$ cat src/rtl/magic_reader.sv
// Single-outstanding read bridge: latches a client selector, strobes the magic
// data source, and returns its data or a timeout error through a response handshake.
module magic_reader #(
    parameter int SEL_W   = 12,
    parameter int DATA_W  = 64,
    parameter int TIMEOUT = 16
) (
    input  logic              clock,
    input  logic              reset,
    input  logic              req_valid,
    output logic              req_ready,
    input  logic [SEL_W-1:0]  req_select,
    output logic              resp_valid,
    input  logic              resp_ready,
    output logic [DATA_W-1:0] resp_data,
    output logic              resp_err,
    output logic [SEL_W-1:0]  read_select,
    output logic              read_ready,
    input  logic              read_valid,
    input  logic [DATA_W-1:0] read_data,
    output logic [15:0]       err_count
);

    // state | meaning
    // IDLE  | waiting for a client request (req_ready=1)
    // ISSUE | read strobe to the source, timeout counter running (read_ready=1)
    // RESP  | response held until the client takes it (resp_valid=1)
    localparam logic [1:0] IDLE  = 2'd0;
    localparam logic [1:0] ISSUE = 2'd1;
    localparam logic [1:0] RESP  = 2'd2;

    localparam logic [15:0] TC_LAST = 16'(TIMEOUT - 1);

    logic [1:0]        state_q,   state_d;
    logic [SEL_W-1:0]  sel_q,     sel_d;
    logic [DATA_W-1:0] data_q,    data_d;
    logic              err_q,     err_d;
    logic [15:0]       err_count_q, err_count_d;
    logic [15:0]       tcnt_q,    tcnt_d;

    always_comb begin
        state_d     = state_q;
        sel_d       = sel_q;
        data_d      = data_q;
        err_d       = err_q;
        err_count_d = err_count_q;
        tcnt_d      = tcnt_q;
        case (state_q)
            IDLE: begin
                if (req_valid) begin
                    sel_d   = req_select;
                    tcnt_d  = 16'd0;
                    state_d = ISSUE;
                end
            end
            ISSUE: begin
                if (read_valid) begin
                    data_d  = read_data;
                    err_d   = 1'b0;
                    state_d = RESP;
                end else if (tcnt_q == TC_LAST) begin
                    data_d  = '0;
                    err_d   = 1'b1;
                    state_d = RESP;
                    // saturate rather than wrap so a stuck source stays visible
                    if (err_count_q != 16'hFFFF) begin
                        err_count_d = err_count_q + 16'd1;
                    end
                end else begin
                    tcnt_d = tcnt_q + 16'd1;
                end
            end
            RESP: begin
                if (resp_ready) begin
                    state_d = IDLE;
                end
            end
            default: begin
                state_d = IDLE;
            end
        endcase
    end

    always_ff @(posedge clock or negedge reset) begin
        if (!reset) begin
            state_q     <= IDLE;
            sel_q       <= '0;
            data_q      <= '0;
            err_q       <= 1'b0;
            err_count_q <= 16'd0;
            tcnt_q      <= 16'd0;
        end else begin
            state_q     <= state_d;
            sel_q       <= sel_d;
            data_q      <= data_d;
            err_q       <= err_d;
            err_count_q <= err_count_d;
            tcnt_q      <= tcnt_d;
        end
    end

    assign req_ready   = (state_q == IDLE);
    assign read_ready  = (state_q == ISSUE);
    assign resp_valid  = (state_q == RESP);
    assign read_select = sel_q;
    assign resp_data   = data_q;
    assign resp_err    = err_q;
    assign err_count   = err_count_q;

endmodule

$ cat config.mk
export PLATFORM = asap7
export DESIGN_NAME = magic_reader
export DESIGN_NICKNAME = d
export VERILOG_FILES = /design/src/rtl/magic_reader.sv
export SDC_FILE = /design/constraint.sdc
export NUM_CORES = 1
export LEC_CHECK = 0
export BUFFER_PORTS_ARGS = -buffer_cell BUFx2_ASAP7_75t_R
export CELL_PAD_IN_SITES_DETAIL_PLACEMENT = 1
export CELL_PAD_IN_SITES_GLOBAL_PLACEMENT = 1
export CORE_MARGIN = 1.5
export CORE_UTILIZATION = 25
export CORNER = WC
export CTS_BUF_LIST = BUFx2_ASAP7_75t_R
export DETAILED_ROUTE_END_ITERATION = 6
export PLACE_DENSITY = 0.51
export SLEW_MARGIN = 20
export SYNTH_ARGS = -nofsm -noshare
export SYNTH_HDL_FRONTEND = slang
export SYNTH_SLANG_ARGS = --single-unit
export TNS_END_PERCENT = 5
$ cat constraint.sdc
# times in ps, capacitances in fF
create_clock -name clock -period 675 [get_ports clock]
set_clock_uncertainty 15 [all_clocks]
set_input_delay 33.75 -clock clock [delete_from_list [all_inputs] [get_ports clock]]
set_output_delay 33.75 -clock clock [all_outputs]
set_load 1 [all_outputs]
[Yosys cells after proc, flatten, opt, wreduce, memory -nomap -nowiden]
Cells that the tools add are included.
Cells by class
  $add $sub $neg: 2
  $mul: 0
  divide/modulo/power cells: 0
  $lt $le $gt $ge: 0
  eq/ne operators: 9
  shift operators: 0
  mux-type cells: 13
  bitwise logic cells: 1
  reduce and logical (&&, ||, !) cells: 8
Operators with widths (number)
  64-bit two-way mux: 2
  16-bit two-way mux: 3
  16-bit by 1-bit adder with 16-bit output (second input constant): 2
  16-bit one-hot mux with 2 select lines: 1
  16-bit by 4-bit == test with 1-bit output (second input constant): 1
  16-bit != test (second input constant): 1
  2-bit two-way mux: 4
  4-bit AND reduction: 2
  2-bit != test (second input constant): 3
  2-bit one-hot mux with 3 select lines: 1
  2-bit AND reduction: 2
  2-bit nonzero test: 2
  3-bit by 1-bit != test with 1-bit output (second input constant): 1
  3-bit AND reduction: 1
  2-bit by 1-bit == test with 1-bit output (second input constant): 1
  2-bit == test (second input constant): 1
  2-bit logical NOT: 1
  1-bit two-way mux: 2
  2-bit by 1-bit != test with 1-bit output (second input constant): 1
  1-bit inverter: 1
Storage, ports and cells
  flip-flop bits (word level): 111
  bits in latches: 0
  RAM bits: 0
  bits in read-only memories: 0
  input port bits: 81
  output and inout port bits: 96
  memories: 0

[Longest topological paths before layout]
  depth after elaboration: 4
  gate-level depth with buffers: 8
  mapped depth without buffers: 6

[Least setup slack after synthesis]
OpenSTA, ideal clock, no wires.
  path type: reg-to-reg
  start: reg err_count_q[6], in the netlist err_count[6]
  end: reg err_count_q[1], in the netlist err_count[1]
  setup time: 37.7 ps
  arrival time: 406.0 ps
  setup slack: 216.3 ps
  cell stages (with the launch flop): 7
  period minus slack after synthesis: 458.7 ps
  path through: DFFASRHQNx1 -> OR4x2 -> OR4x2 -> OAI21x1 -> BUFx6f -> OR3x1 -> XNOR2x1
On the way
  cells in the longest elaborated chain, start to end: 2
Ends and longest elaborated chain
  start: declaration: line 38  | logic [15:0] err_count_q, err_count_d;
  start signal: assignment: line 97  | err_count_q <= err_count_d;
  16-bit != test: line 66  | if (err_count_q != 16'hFFFF) begin
  4-bit AND reduction (no source line)
No other way between the ends.
A chain may end at the register's enable or synchronous reset.

[Worst setup path after layout]
  start: reg tcnt_q[0]
  end: reg data_q[44], in the netlist resp_data[44]
On the way
  cells in the longest elaborated chain, start to end: 3
Ends and longest elaborated chain
  start: declaration: line 39  | logic [15:0] tcnt_q, tcnt_d;
  start signal: assignment: line 98  | tcnt_q <= tcnt_d;
  16-bit by 4-bit == test with 1-bit output: line 61  | end else if (tcnt_q == TC_LAST) begin
  2-bit nonzero test (no source line)
  2-bit AND reduction (no source line)
  end signal: assignment: line 95  | data_q <= data_d;
  end: declaration: line 36  | logic [DATA_W-1:0] data_q, data_d;
No other way between the ends.

==> results.md <==
- Total Routing Usage GR: 0.0602
- Die height: 20.4 um
- Period minus WS final: 596 ps
- Clock power share: 0.104
- Worst-path clk slew: 88 ps
- P_int: 0.000408 W
- Residual DRC: 0
- Commonest non-fill, non-tap cell in the layout: BUFx2
- Vias in the first global route: 6253
- # setup viols final: 0
- Sw Pwr: 0.000227 W
- Final ANT Viol Nets: 0
- M3 global-route usage: 0.129
- Clock root cell: BUFx2
- Die area: 418 um2
- Dpl hpwl: 1440 um
- CTS tree: built
- Final slew viol count: 0
- Setup TNS: 0 ps
- Worst path slowest cell: DFFASRHQNx1
- Peak supply drop: 1.18 mV
- Final Power: 0.000636 W
- Layout cell share with drive strength beyond 1: 0.539
- Chip Width: 20.4 um
- Post-synthesis sequential area ratio: 0.553
- Max-slew headroom: 0.258
- RSZ-0062 raised after global routing: false
- Synthesis-to-finish area growth: 51.1%
- Synth top area cells: DFFASRHQNx1, AO32x1, BUFx2
- M4 Use GR: 0.0167
- GPL Wtd Cong: 0.523
- Global route total overflow: 0
- WS Path Type: reg -> reg
- Cell Rows: 64
- Diodes inserted: 0
- Final WL: 2320 um
- Htree depth: 3
- Slew @ Worst Pin: 237 ps
- Skew-Pair Late Insertion Delay: 115 ps
- CP max stage delay: 145 ps
- Syn Inst Count: 511
- GRT Max-Usage Layer: M3
- Postcts setup bufs: 0
- WL per Instance: 2.01 um
- Sequential share of power: 0.384
- Setup crit end kind: register
- Worst Hold Endpoint: resp_err
- Netlist cell types: 31
- Final worst-path cycle share: 0.884
- Min-delay worst type: in -> reg
- Critical-path cell list: NOR3x1 -> AND5x2 -> OAI21x1 -> BUFx5 -> AO32x1 -> BUFx2
- Yosys reg bits: 111
- TritonCTS Buffers: 9
- Crit Reg-Reg Endpoint: resp_data[44]
- Area leader, netlist: DFFASRHQNx1
- Routed via count: 6743
- Critical Path RT: 747 ps
- Hold Crit Depth: 4
- M2 GRT Util: 0.125
- Logic pwr share: 0.512
- Worst-case reg-to-reg path depth: 6
- Mean Syn Cell Area: 0.149 um2
- Clock tree sinks: 111
- R2R setup slack: 79 ps
- Sw frac: 0.357
- First-pass DRT Iterations: 4
- Starting Density: 0.253
- First-pass GRT wire length: 3200 um
- Worst setup SP type: register
- Status: completed
- PortBufs: 176
- PD cells: 5530 nW/um2
- Commonest non-fill, non-tap cells in the layout: BUFx2, DFFASRHQNx1, TIEHIx1
- Launch point of the worst hold path: read_valid
- Ys Warns: 1
- Max Fclk: 1.68 GHz
- Nets: 1105
- Post-Syn Area: 76.1 um2
- Critical Path AT: 668 ps
- Max clock buf depth: 2
- Async SR Flop Fraction: 1.00
- Final hold vios: 0
- Worst-path maximum fanout: 46
- Avg Vias per Cell: 5.83
- Core Area: 300 um2
- Top FF cell, synth: DFFASRHQNx1
- Yosys top cell area share: 0.553
- Largest net degree at the start of global routing: 85
- DRT iter0 DRCs: 133
- RR Startpoint: tcnt_q[0]
- Max-cap viol count: 0
- Ports: 177
- Static Leak: 1090 nW
## area by class of cell
type | count | area, um2
clock buffer | 10 | 0.729
multi-input combinational | 204 | 22.5
tap | 128 | 3.73
timing repair buffer | 485 | 36.0
clock inverter | 6 | 0.656
fill | 1929 | 185
tie | 111 | 4.86
inverter | 102 | 4.51
sequential | 111 | 42.1
## cells in the mapped netlist, drive strengths merged (7+ instances only)
library cell / number
AND2: 18
AO21: 20
AO32: 64
AOI21: 7
BUF: 93
DFFASRHQN: 111
INV: 102
OA21: 14
OAI21: 12
OR3: 17
OR4: 12
XNOR2: 12
## per-layer routing
metal	wire, um	vias up
M2	820	3727
M5	122	0
M1	-	2555
M6	0	0
M7	0	-
M4	172	110
M3	1210	351
## worst max-delay path by stage
| stage | start | to | slack, ps | cells after the start |
|---|---|---|---|---|
| after CTS | tcnt_q[0] | resp_data[55] | 93 | 6 |
| after detailed placement | tcnt_q[0] | resp_data[45] | 127 | 5 |
| after global placement | tcnt_q[0] | resp_data[30] | 136 | 5 |
| after global routing | tcnt_q[0] | resp_data[32] | 54 | 6 |
| final | tcnt_q[0] | resp_data[44] | 79 | 6 |
| after floorplan | err_count[6] | err_count[1] | 216 | 6 |
## power by group through the flow
| stage | clock network (W) | logic, W | registers [W] |
|---|---|---|---|
| floorplan | 0 | 0.000216 | 0.000245 |
| global placement | 0 | 0.000247 | 0.000248 |
| detailed placement | 0 | 0.000250 | 0.000249 |
| CTS | 0.0000696 | 0.000305 | 0.000245 |
| global route | 0.0000734 | 0.000346 | 0.000248 |
| finish | 0.0000661 | 0.000326 | 0.000245 |
## critical path: cells and delay by family (launching register included)
family	cells	cell delay, ps
AOI/OAI and AO/OA	2	153
buffers and inverters	2	135
DFF	1	145
and+or+nand+nor	2	105
## sequential cells by signal, indices dropped and copies added, names as in the netlist
register and flops:
state_q 2, read_select 12, err_count 16, resp_data 64, tcnt_q 16, resp_err 1
## through the flow
step,utilization,instances,hold slack [ps],area (um2),setup slack [ps]
finish,0.383,1157,15.0,115,78.6
global route,0.383,1157,4.37,115,54.4
CTS,0.349,1025,-82.2,105,93.4
detailed placement,0.303,837,56.5,91.0,127
global placement,0.303,837,55.4,91.0,136
floorplan,-,621,-9.50,80.9,216
## cell families (layout without fill, tap and decap cells)
family / Yosys count / count (layout) / synth area share
DFF: 111 / 111 / 0.553
buffers and inverters: 195 / 603 / 0.151
xor gates and xnor gates: 12 / 12 / 0.0272
AOI/OAI and AO/OA: 120 / 120 / 0.175
and+or+nand+nor: 72 / 72 / 0.0933
other: 1 / 111 / 0.000575
## repair_timing
action,CTS,global route
hold buffers,172,130
resized for setup,0,0
endpoints found under the hold margin,161,161
endpoints found under the setup margin,0,0
No activity file was read; power rests on OpenSTA's default activity.
